**config.mk**
```make
export PLATFORM = asap7
export DESIGN_NAME = shift_add_multiplier
export DESIGN_NICKNAME = d
export VERILOG_FILES = /design/src/rtl/shift_add_multiplier_pkg.sv /design/src/rtl/shift_add_multiplier.sv
export SDC_FILE = /design/constraint.sdc
export NUM_CORES = 1
export LEC_CHECK = 0
export BUFFER_PORTS_ARGS = -buffer_cell BUFx2_ASAP7_75t_R
export CAP_MARGIN = 20
export CORE_MARGIN = 1
export CORE_UTILIZATION = 40
export CORNER = WC
export DETAILED_ROUTE_END_ITERATION = 10
export SYNTH_ARGS = -nofsm -noshare
export SYNTH_HDL_FRONTEND = slang
export SYNTH_SLANG_ARGS = --single-unit
```
**constraint.sdc**
```tcl
# times in ps, capacitances in fF
create_clock -name clk -period 440 [get_ports clk]
set_input_delay 88 -clock clk [delete_from_list [all_inputs] [get_ports clk]]
set_output_delay 88 -clock clk [all_outputs]
set_load 2 [all_outputs]
```
**src/rtl/shift_add_multiplier_pkg.sv**
```systemverilog
// rtl/shift_add_multiplier_pkg.sv - shared state encoding and default operand width for the shift-add multiplier
package shift_add_multiplier_pkg;

  localparam int DEFAULT_WIDTH = 8;

  typedef enum logic [1:0] {
    IDLE = 2'd0,
    RUN  = 2'd1,
    DONE = 2'd2
  } state_e;

endpackage

```
**src/rtl/shift_add_multiplier.sv**
```systemverilog
// rtl/shift_add_multiplier.sv - sequential unsigned multiplier, one add-and-shift step per clock
module shift_add_multiplier
  import shift_add_multiplier_pkg::*;
#(
  parameter int WIDTH = DEFAULT_WIDTH
) (
  input  logic                 clk,
  input  logic                 rst,
  input  logic                 start,
  input  logic [WIDTH-1:0]     a,
  input  logic [WIDTH-1:0]     b,
  output logic                 busy,
  output logic                 done,
  output logic [2*WIDTH-1:0]   product
);

  localparam int CW = $clog2(WIDTH + 1);

  state_e               state_q, state_d;
  logic [WIDTH-1:0]     mcand_q, mcand_d;
  logic [WIDTH-1:0]     mreg_q, mreg_d;
  logic [WIDTH-1:0]     acc_q, acc_d;
  logic [CW-1:0]        count_q, count_d;
  logic [2*WIDTH-1:0]   product_q, product_d;

  logic [WIDTH-1:0]     addend;
  logic [WIDTH:0]       sum;
  logic                 accept;
  logic                 zero_op;
  logic                 last_step;

  assign accept    = (state_q == IDLE) && start;
  assign zero_op   = (a == '0) || (b == '0);
  assign last_step = (count_q == CW'(1));
  assign addend    = mreg_q[0] ? mcand_q : '0;
  // Keep the carry: sum is one bit wider than the accumulator.
  assign sum       = {1'b0, acc_q} + {1'b0, addend};

  always_ff @(posedge clk) begin
    if (rst) begin
      state_q <= IDLE;
    end else begin
      state_q <= state_d;
    end
  end

  always_comb begin
    state_d = state_q;
    case (state_q)
      IDLE: begin
        if (start) begin
          state_d = zero_op ? DONE : RUN;
        end
      end
      RUN: begin
        if (last_step) begin
          state_d = DONE;
        end
      end
      DONE:    state_d = IDLE;
      default: state_d = IDLE;
    endcase
  end

  always_comb begin
    busy = (state_q == RUN);
    done = (state_q == DONE);
  end

  always_comb begin
    mcand_d   = mcand_q;
    mreg_d    = mreg_q;
    acc_d     = acc_q;
    count_d   = count_q;
    product_d = product_q;
    if (accept) begin
      if (zero_op) begin
        product_d = '0;
      end else begin
        mcand_d = a;
        mreg_d  = b;
        acc_d   = '0;
        count_d = CW'(WIDTH);
      end
    end else if (state_q == RUN) begin
      // {acc,mreg} <= {c,sum,mreg} >> 1
      acc_d   = sum[WIDTH:1];
      mreg_d  = {sum[0], mreg_q[WIDTH-1:1]};
      count_d = count_q - CW'(1);
      if (last_step) begin
        product_d = {acc_d, mreg_d};
      end
    end
  end

  always_ff @(posedge clk) begin
    if (rst) begin
      mcand_q   <= '0;
      mreg_q    <= '0;
      acc_q     <= '0;
      count_q   <= '0;
      product_q <= '0;
    end else begin
      mcand_q   <= mcand_d;
      mreg_q    <= mreg_d;
      acc_q     <= acc_d;
      count_q   <= count_d;
      product_q <= product_d;
    end
  end

  assign product = product_q;

endmodule

```
# Yosys cells after proc, flatten, opt, wreduce, memory -nomap -nowiden
# Cells that the tools add are included.
# totals
word_cells,45
inputBits,19
regBits,46
# op_classes
n_eq_ne,7
n_mux,18
addsub,2
n_reduce_logical,11
n_bitwise,1
# op_table
operator,n
$mux W16,4
$mux W8,7
$logic_not A8 Y1,2
$mux W4,3
$add A8 B8 Y9,1
$mux W2,3
$reduce_and A2 Y1,3
$eq A4 B1 Y1 const B,1
$ne A2 B1 Y1 const B,2
$ne A2 B2 Y1 const B,2
$pmux W2 S2,1
$reduce_bool A2 Y1,2
$sub A4 B1 Y4 const B,1
$reduce_and A3 Y1,1
$eq A2 B1 Y1 const B,1
$eq A2 B2 Y1 const B,1
$logic_not A2 Y1,1
$logic_and A1 B1 Y1,1
$logic_or A1 B1 Y1,1
$not A1 Y1,1

# Depth between registers and ports, before layout
# Gate-level depths: netlist of the first run.
# logic_depth
depth_word,5
mapped_depth,10
depth_no_buf,7

# Worst setup path after synthesis of the first run
# No wires, ideal clock.
# synth_path
path_type,register to register
start,register acc_q[1]
end,register acc_q[5]
stages_incl_launch_ff,9
t_arrival_ps,424.4
path_slack_ps,-11.7
setup_time_ps,27.3
path_buffers,2
path_cell_list,DFFHQNx1 > BUFx6f > OA221x2 > OR3x1 > AO221x1 > OA21x2 > XOR2x2 > AO32x1 > BUFx3
# synth_between
elab_chain_len,3
# synth_rtl
item,line_no,source
from (decl),shift_add_multiplier.sv:22,"logic [WIDTH-1:0] acc_q, acc_d;"
from (signal assigned),shift_add_multiplier.sv:100,acc_q <= '0;
from (signal assigned),shift_add_multiplier.sv:106,acc_q <= acc_d;
$add A8 B8 Y9,shift_add_multiplier.sv:37,"assign sum = {1'b0, acc_q} + {1'b0, addend};"
$mux W8,shift_add_multiplier.sv:85,end else if (state_q == RUN) begin
$mux W8,shift_add_multiplier.sv:76,if (accept) begin
# Every way passes these cells. The select of a mux whose other input is x is not followed.
# A chain may end at the register's enable or synchronous reset.

# Worst setup path after layout of the first run
# layout_path
start,register mcand_q[1]
end,register acc_q[5]
# layout_between
elab_chain_len,4
# layout_rtl
item,line_no,source
from (decl),shift_add_multiplier.sv:20,"logic [WIDTH-1:0] mcand_q, mcand_d;"
from (signal assigned),shift_add_multiplier.sv:104,mcand_q <= mcand_d;
$mux W8,shift_add_multiplier.sv:35,assign addend = mreg_q[0] ? mcand_q : '0;
$add A8 B8 Y9,shift_add_multiplier.sv:37,
$mux W8,shift_add_multiplier.sv:85,
$mux W8,shift_add_multiplier.sv:76,
# Every way passes these cells. The select of a mux whose other input is x is not followed.

==> impl_metrics.py, run 1 <==
metrics = {
    "floorplan": {
        "die_h_um": 12.1,
        "dieArea_um2": 146,
        "fp.dieW_um": 12.1,
        "rows": 37,
        "coreArea_um2": 100,
        "pin_count": 37,
        "start_util_pct": 40.6,
    },
    "synth": {
        "syn-num-nets": 343,
        "synth_top_cells_by_area": "DFFHQNx1 33%, BUFx2 6.3%, NAND2x1 4.9%",
        "synth.most_common_cell": "DFFHQNx1",
        "synth_area_um2": 40.7,
        "synth_commonest_cells": "46 x DFFHQNx1, 35 x BUFx2, 31 x INVx1",
        "synth_top_area_share_pct": 32.9,
        "syn_inst": 324,
        "seq_area_frac_synth_pct": 32.9,
        "async_reset_ff_share_pct": 0,
        "synth-seq-cells": 46,
        "synth.distinct_cells": 34,
        "syn_area_per_cell_um2": 0.126,
        "yosysWarningCount": 1,
        "ys.flop_type": "DFFHQNx1",
        "yosys.area.top_type": "DFFHQNx1",
    },
    "clock_tree": {
        "cts_root_buf": "BUFx2",
        "clockBufferDepth": 2,
        "cts_tree": "done",
        "cts.clk_slew.worst_paths_ps": 65,
        "cts_buffers": 5,
        "clock_latency_ps": 86,
        "cts.sinks": 46,
        "htreeDepth": 2,
    },
    "detailed_routing": {
        "route.vias.total": 2844,
        "drtPass1Iterations": 3,
        "avgViaCountPerCell": 6.74,
        "wl_m4_um": 46,
        "first_iter_violations": 63,
        "routed_wl_um": 786,
        "wl_m2_um": 320,
        "antenna_left": 0,
        "wire_per_inst_um": 1.86,
        "drc": 0,
        "route.m3.wl_um": 381,
    },
    "layout": {
        "antenna_cells": 0,
        "nNetsFinal": 367,
        "area_delta_synth_final_pct": 9.70,
        "postLayoutCoreUtil_pct": 44.5,
        "drive_above_1_share_pct": 41.1,
    },
    "setup_path": {
        "cp-end-kind": "flip-flop",
        "critPathRequiredTime_ps": 502,
        "timing.rr.start": "mcand_q[1]",
        "rrSetupSlack_ps": -2,
        "path_delay_family": "compound AO/OA/AOI/OAI gates",
        "cp.depth": 6,
        "critPathLaunchType": "flip-flop",
        "crit_type": "flip-flop to flip-flop",
        "cp_slowest_cell": "DFFHQNx1",
        "cp_max_fo": 5,
        "r2r-end": "acc_q[5]",
        "cp.arrival_ps": 504,
        "reg2regPathDepth": 6,
        "crit_path_max_incr_delay_ps": 113,
        "timing.critical_path.buf_inv": 0,
        "cp_cell_sequence": "OA31x2 -> OR4x1 -> AO221x1 -> OA21x2 -> XOR2x2 -> AO32x1",
    },
    "placed_design": {
        "hpwl_um": 596,
        "place_congestion": 0.547,
        "portBuffers": 36,
    },
    "status": {
        "status": "finished with violations",
        "violations": "setup timing",
    },
    "global_routing": {
        "grt_max_degree": 24,
        "first_global_vias": 2714,
        "grt_overflow": 0,
        "grt_pass1_wl_mm": 1.25,
        "grtUsageTotal_pct": 6.54,
    },
    "hold_path": {
        "hp-start": "a[2]",
        "hold_class": "input port to flip-flop",
        "min_to": "mcand_q[2]",
        "hold_path_depth": 2,
    },
    "power": {
        "power_frac_clock_pct": 24.4,
        "comb_power_share_pct": 25.5,
        "intPower_mw": 0.158,
        "p_sw_mw": 0.0685,
        "seqPwrFrac_pct": 50.1,
        "power_mw": 0.227,
        "p_per_area_nw_per_um2": 5090,
        "ir_drop_mv": 1.92,
        "p_leak_nw": 544,
        "swShare_pct": 30.1,
    },
    "timing": {
        "holdWs_ps": 43.9,
        "drv_slew": 0,
        "tightest_slew_ps": 222,
        "setup_viol": 4,
        "hold_viol_final": 0,
        "fin_setup_tns_ps": -5.15,
        "grt_setup_unrepaired": "true",
        "finClkSkew_ps": 11.3,
        "max-slew-margin-rel_pct": 30.6,
        "fin_crit_sh_pct": 101,
        "fin_ws_ps": -2.42,
        "fin_crit_ps": 442,
        "fmax_ghz": 2.26,
    },
    "run": {
        "maxCapViolCount": 0,
    },
}
-- repair_timing --
action,CTS,global route
setup buffers,1,2
pin swaps,4,5
setup endpoints to repair,5,11
hold endpoints to repair,0,0
hold buffers,0,0
gates resized for setup,3,2
-- routing by layer --
| layer | share of wire, % | track usage [%] | vias up |
|---|---|---|---|
| M7 | 0 | 0 | - |
| M6 | 0 | 0 | 0 |
| M5 | 4.7 | 2.54 | 0 |
| M4 | 5.9 | 1.81 | 36 |
| M3 | 48 | 12.9 | 118 |
| M2 | 41 | 14.7 | 1545 |
| M1 | - | - | 1145 |
-- cell usage in the layout, fill, tap and decap left out, drive strengths merged, types with 9 or more instances in the layout --
| cell type | count |
|---|---|
| AND2 | 9 |
| AOI21 | 12 |
| BUF | 74 |
| DFFHQN | 46 |
| INV | 32 |
| NAND2 | 24 |
| NOR2 | 14 |
| OA21 | 11 |
| OA211 | 16 |
| OAI21 | 15 |
| OR3 | 19 |
-- worst max path at each step --
stage / start / end / slack (ps)
6_report: mcand_q[1] / acc_q[5] / -2
5_1_grt: mcand_q[1] / acc_q[5] / -11
4_1_cts: mcand_q[1] / product[13] / 0.3
3_5_place_dp: b[3] / product[11] / -3
3_3_place_gp: b[3] / product[11] / -4
2_1_floorplan: mcand_q[1] / acc_q[5] / -9
-- area by class of cell --
| type | count | area [µm²] |
|---|---|---|
| Sequential cell | 46 | 13.4 |
| Multi-Input combinational cell | 196 | 21.8 |
| Fill cell | 516 | 55.7 |
| Tap cell | 74 | 2.16 |
| Inverter | 32 | 1.46 |
| Timing Repair Buffer | 67 | 5.12 |
| Clock buffer | 7 | 0.773 |
-- per-stage QoR --
| stage | cells | setup WS, ps | cell area [µm²] |
|---|---|---|---|
| after floorplan | 324 | -9.05 | 40.7 |
| after global placement | 412 | -3.51 | 43.6 |
| after detailed placement | 412 | -2.77 | 43.6 |
| after CTS | 420 | 0.334 | 44.5 |
| after global routing | 422 | -10.9 | 44.7 |
| final | 422 | -2.42 | 44.7 |
-- state kept, by name (all words and copies together) (netlist names) --
signal and cells:
state_q 2, mcand_q 8, acc_q 8, mreg_q 8
product 16, count_q 4
-- worst reg2reg max path, stage by stage, from the launching register on --
cell,delay [ps]
DFFHQNx1,113
OA31x2,60
OR4x1,66
AO221x1,55
OA21x2,40
XOR2x2,51
AO32x1,36
-- power by group through the flow --
stage | Sequential, mW | Combinational [mW] | Clock (mW)
after floorplan | 0.116 | 0.0515 | 0
after global placement | 0.118 | 0.0564 | 0
after detailed placement | 0.118 | 0.0566 | 0
after CTS | 0.114 | 0.0574 | 0.0556
after global routing | 0.115 | 0.0608 | 0.0583
final | 0.114 | 0.0579 | 0.0555
-- logic make-up after synthesis --
kind of cell	count (synthesis)	share of synthesized area (%)
flip-flops	46	32.9
buffers and inverters	82	13.6
AND/OR/NAND/NOR	94	21.2
XOR/XNOR	10	3.94
AO/OA/AOI/OAI	92	28.2
(Power assumes the default switching activity.)
==> run 2, diff against run 1 <==
- GPL_TIMING_DRIVEN: not set -> 0
==> impl_metrics.py, run 2 (same netlist as run 1, synthesis figures left out) <==
metrics = {
    "setup_path": {
        "rrSetupSlack_ps": -0.7,
        "cp.arrival_ps": 505,
        "timing.rr.start": "acc_q[1]",
        "r2r-end": "product[12]",
        "cp_max_fo": 5,
        "reg2regPathDepth": 8,
        "timing.critical_path.buf_inv": 2,
        "critPathRequiredTime_ps": 504,
        "cp_cell_sequence": "BUFx6f -> OA221x2 -> BUFx3 -> NOR3x1 -> AO32x1 -> XNOR2x2 -> OR3x1 -> AOI21x1",
        "crit_path_max_incr_delay_ps": 95,
        "path_delay_family": "compound AO/OA/AOI/OAI gates",
        "crit_type": "flip-flop to flip-flop",
        "cp-end-kind": "flip-flop",
        "cp_slowest_cell": "DFFHQNx1",
        "critPathLaunchType": "flip-flop",
    },
    "timing": {
        "grt_setup_unrepaired": "true",
        "drv_slew": 0,
        "fin_crit_ps": 441,
        "tightest_slew_ps": 108,
        "fin_ws_ps": -0.694,
        "setup_viol": 1,
        "fin_crit_sh_pct": 100,
        "max-slew-margin-rel_pct": 66.2,
        "fmax_ghz": 2.27,
        "holdWs_ps": 41.9,
        "hold_viol_final": 0,
        "finClkSkew_ps": 9.51,
        "fin_setup_tns_ps": -0.694,
    },
    "hold_path": {
        "hp-start": "rst",
        "hold_class": "input port to flip-flop",
        "hold_path_depth": 3,
        "min_to": "acc_q[5]",
    },
    "clock_tree": {
        "cts_buffers": 5,
        "cts_tree": "done",
        "cts.sinks": 46,
        "cts.clk_slew.worst_paths_ps": 74,
        "clockBufferDepth": 2,
        "htreeDepth": 2,
        "cts_root_buf": "BUFx2",
        "clock_latency_ps": 88,
        "hold_buffers": 0,
    },
    "detailed_routing": {
        "route.vias.total": 2983,
        "wl_m2_um": 360,
        "wire_per_inst_um": 1.86,
        "drtPass1Iterations": 4,
        "wl_m4_um": 55,
        "drc": 0,
        "route.m3.wl_um": 401,
        "antenna_left": 0,
        "avgViaCountPerCell": 6.60,
        "first_iter_violations": 59,
        "routed_wl_um": 841,
    },
    "floorplan": {
        "rows": 37,
        "dieArea_um2": 146,
        "die_h_um": 12.1,
        "pin_count": 37,
        "fp.dieW_um": 12.1,
        "start_util_pct": 40.6,
        "coreArea_um2": 100,
    },
    "power": {
        "power_mw": 0.241,
        "p_leak_nw": 608,
        "ir_drop_mv": 2.13,
        "p_per_area_nw_per_um2": 5050,
    },
    "placed_design": {
        "hpwl_um": 618,
        "portBuffers": 35,
        "place_congestion": 0.568,
    },
    "layout": {
        "num-fill-cells": 560,
        "antenna_cells": 0,
        "area_delta_synth_final_pct": 17.3,
        "final_cell_mix": "83 x BUFx2, 46 x DFFHQNx1, 30 x INVx1, 23 x NAND2x1, 19 x OR3x1",
        "drive_above_1_share_pct": 45.5,
        "largest_reg_flops": 16,
        "postLayoutCoreUtil_pct": 47.6,
        "layout_commonest_cell": "BUFx2",
        "nNetsFinal": 396,
    },
    "global_routing": {
        "grt_pass1_wl_mm": 1.35,
        "grtUsageTotal_pct": 7.10,
        "grt_max_degree": 16,
        "first_global_vias": 2802,
        "grt_overflow": 0,
    },
    "status": {
        "violations": "setup timing",
        "status": "finished with violations",
    },
    "run": {
        "maxCapViolCount": 0,
    },
}
run 2: cell type report:
type,instances,area (µm²),share of cell area [%]
clock buffers,7,0.773,1.62
inverters,32,1.46,3.05
well taps,74,2.16,4.52
clock inverters,1,0.321,0.671
multi-input cells,196,21.8,45.7
plain buffers,42,3.85,8.06
flip-flops and latches,46,13.4,28.1
repair buffers,54,3.99,8.36
run 2: metal layers:
layer  vias to the layer above  track usage (%)  part of all wire, %
M5                           0             1.96                  2.9
M1                        1204                -                    -
M2                        1629             17.0                   43
M7                           -                0                    0
M4                          26             1.65                  6.5
M6                           0                0                    0
M3                         124             14.0                   48
run 2: worst max-delay path by stage:
stage | from | end | slack, ps | depth (start not counted)
3_5_place_dp | a[4] | product[11] | -64 | 9
2_1_floorplan | mcand_q[1] | acc_q[5] | -9 | 8
5_1_grt | acc_q[0] | product[13] | -16 | 7
4_1_cts | acc_q[0] | product[13] | -4 | 7
3_3_place_gp | a[4] | product[11] | -62 | 9
6_report | acc_q[1] | product[12] | -0.7 | 8
run 2: what timing repair did:
item | 4_1_cts | 5_1_grt
endpoints found under the hold margin | 0 | 0
pin swaps | 16 | 9
setup buffers | 17 | 2
resized for setup | 10 | 7
endpoints found under the setup margin | 39 | 16
run 2: worst min-delay path, cell delays in order:
cell and delay [ps]:
BUFx2 29, NOR2x1 16, AO32x1 30
run 2: stage by stage:
stage               setup slack (ps)  cell area (µm²)  std cells
global placement               -61.8             45.4        433
finish                        -0.694             47.8        452
global route                   -16.3             47.8        452
CTS                            -3.67             47.5        452
detailed placement             -63.7             45.4        433
floorplan                      -9.05             40.7        324
run 2: power by group:
part / internal, mW / switching (mW)
logic: 0.0334 / 0.0344
clock network: 0.0258 / 0.0347
registers: 0.108 / 0.00502
==> run 3, diff against run 2 <==
==> constraint.sdc (replaced) <==
# times in ps, capacitances in fF
create_clock -name clk -period 440 [get_ports clk]
set_input_delay 66 -clock clk [delete_from_list [all_inputs] [get_ports clk]]
set_output_delay 66 -clock clk [all_outputs]
set_load 2 [all_outputs]
==> impl_metrics.py, run 3 (same netlist as run 1, synthesis figures left out) <==
metrics = {
    "layout": {
        "final_cell_mix": "81 x BUFx2, 46 x DFFHQNx1, 30 x INVx1, 23 x NAND2x1, 19 x OR3x1",
        "antenna_cells": 0,
        "stdcell_count": 450,
        "layout_commonest_cell": "BUFx2",
        "nNetsFinal": 394,
        "num-fill-cells": 561,
        "largest_reg_flops": 16,
        "drive_above_1_share_pct": 45.2,
        "area_delta_synth_final_pct": 16.8,
    },
    "global_routing": {
        "first_global_vias": 2784,
        "gr-max-usage-layer": "M2",
        "m4_usage_pct": 1.65,
        "grtUsageTotal_pct": 7.06,
        "grt_pass1_wl_mm": 1.35,
        "use_m2_pct": 16.8,
        "grt_overflow": 0,
        "grt_util_m3_pct": 14.0,
        "grt_max_degree": 16,
    },
    "hold_path": {
        "hold_class": "input port to flip-flop",
    },
    "power": {
        "comb_power_share_pct": 28.0,
        "swShare_pct": 30.7,
        "seqPwrFrac_pct": 46.9,
        "p_per_area_nw_per_um2": 5050,
        "ir_drop_mv": 2.15,
        "p_leak_nw": 604,
        "intPower_mw": 0.166,
        "p_sw_mw": 0.0737,
        "power_frac_clock_pct": 25.1,
    },
    "setup_path": {
        "crit_path_max_incr_delay_ps": 96,
        "critPathRequiredTime_ps": 508,
        "cp-end-kind": "flip-flop",
        "path_delay_family": "compound AO/OA/AOI/OAI gates",
        "cp.arrival_ps": 509,
        "cp_cell_sequence": "BUFx6f -> OA31x2 -> OR4x1 -> AO221x1 -> OA21x2 -> XOR2x2 -> AO32x1",
        "cp_max_fo": 6,
        "timing.critical_path.buf_inv": 1,
        "crit_type": "flip-flop to flip-flop",
        "critPathLaunchType": "flip-flop",
        "rrSetupSlack_ps": -2,
        "cp_slowest_cell": "DFFHQNx1",
    },
    "detailed_routing": {
        "route.vias.total": 3009,
        "wire_per_inst_um": 1.86,
        "drc": 0,
        "routed_wl_um": 837,
        "drtPass1Iterations": 4,
        "first_iter_violations": 77,
        "antenna_left": 0,
        "avgViaCountPerCell": 6.69,
    },
    "timing": {
        "tightest_slew_ps": 108,
        "fin_ws_ps": -1.72,
        "fin_crit_sh_pct": 100,
        "fin_setup_tns_ps": -2.68,
        "drv_slew": 0,
        "hold_viol_final": 0,
        "setup_viol": 3,
        "fin_crit_ps": 442,
        "finClkSkew_ps": 9.79,
        "max-slew-margin-rel_pct": 66.3,
        "grt_setup_unrepaired": "true",
        "fmax_ghz": 2.26,
    },
    "clock_tree": {
        "hold_buffers": 0,
        "cts.clk_slew.worst_paths_ps": 73,
        "cts_root_buf": "BUFx2",
        "clock_latency_ps": 88,
        "cts.sinks": 46,
        "cts_buffers": 5,
        "clockBufferDepth": 2,
        "htreeDepth": 2,
        "cts_tree": "done",
    },
    "floorplan": {
        "die_h_um": 12.1,
        "coreArea_um2": 100,
        "dieArea_um2": 146,
        "pin_count": 37,
        "fp.dieW_um": 12.1,
        "start_util_pct": 40.6,
        "rows": 37,
    },
    "placed_design": {
        "place_inst": 433,
        "place_congestion": 0.568,
        "hpwl_um": 618,
        "portBuffers": 35,
    },
    "status": {
        "status": "finished with violations",
        "violations": "setup timing",
    },
    "run": {
        "maxCapViolCount": 0,
    },
}
## run 3: cell count changes in the layout (fill, tap and decap cells not counted), sizes merged
cell / before / now
BUF: 103 / 101
## run 3: repair_timing
action                     in CTS  in global routing
hold endpoints to repair        0                  0
pin swaps                      15                 11
setup endpoints to repair      38                 18
setup buffers                  15                  2
resized for setup               9                  5
## run 3: layout make-up
cell class / instances / area (µm²) / area share (%)
Timing Repair Buffer: 52 / 3.85 / 8.09
Clock buffer: 7 / 0.773 / 1.62
Sequential cell: 46 / 13.4 / 28.2
Multi-Input combinational cell: 196 / 21.8 / 45.8
Buffer: 42 / 3.79 / 7.97
Inverter: 32 / 1.46 / 3.06
Tap cell: 74 / 2.16 / 4.54
Clock inverter: 1 / 0.321 / 0.674
## run 3: stage by stage
stage               setup WS [ps]  total power [mW]  cell area [µm²]  util, %  hold WS, ps
global route                -16.3             0.248             47.6     47.4         16.0
CTS                         -3.67             0.241             47.4     47.2         18.7
global placement            -39.8             0.179             45.4     45.3         92.9
detailed placement          -41.7             0.179             45.4     45.3         92.9
finish                      -1.72             0.240             47.6     47.4         20.3
floorplan                   -9.05             0.168             40.7        -         86.8
## run 3: worst paths after layout
path / from / to / depth (start not counted)
worst max register to register: acc_q[0] / product[13] / 7
worst min register to register: mreg_q[3] / mreg_q[3] / 1
worst min-delay path: rst / acc_q[5] / 3
worst max-delay path: acc_q[0] / product[13] / 7
## run 3: routing by layer
layer	vias up	wire length, µm
M6	0	0
M1	1200	-
M5	0	25
M4	27	48
M3	135	399
M7	-	0
M2	1647	363
## run 3: power by group through the flow
stage	logic [mW]	registers [mW]	clock network, mW
after global placement	0.0620	0.117	0
after CTS	0.0665	0.113	0.0614
after global routing	0.0707	0.113	0.0639
final	0.0674	0.113	0.0603
after detailed placement	0.0623	0.117	0
after floorplan	0.0515	0.116	0
## run 3: worst min-delay path: stages
cell	delay, ps
BUFx2	30
NOR2x1	16
AO32x1	29
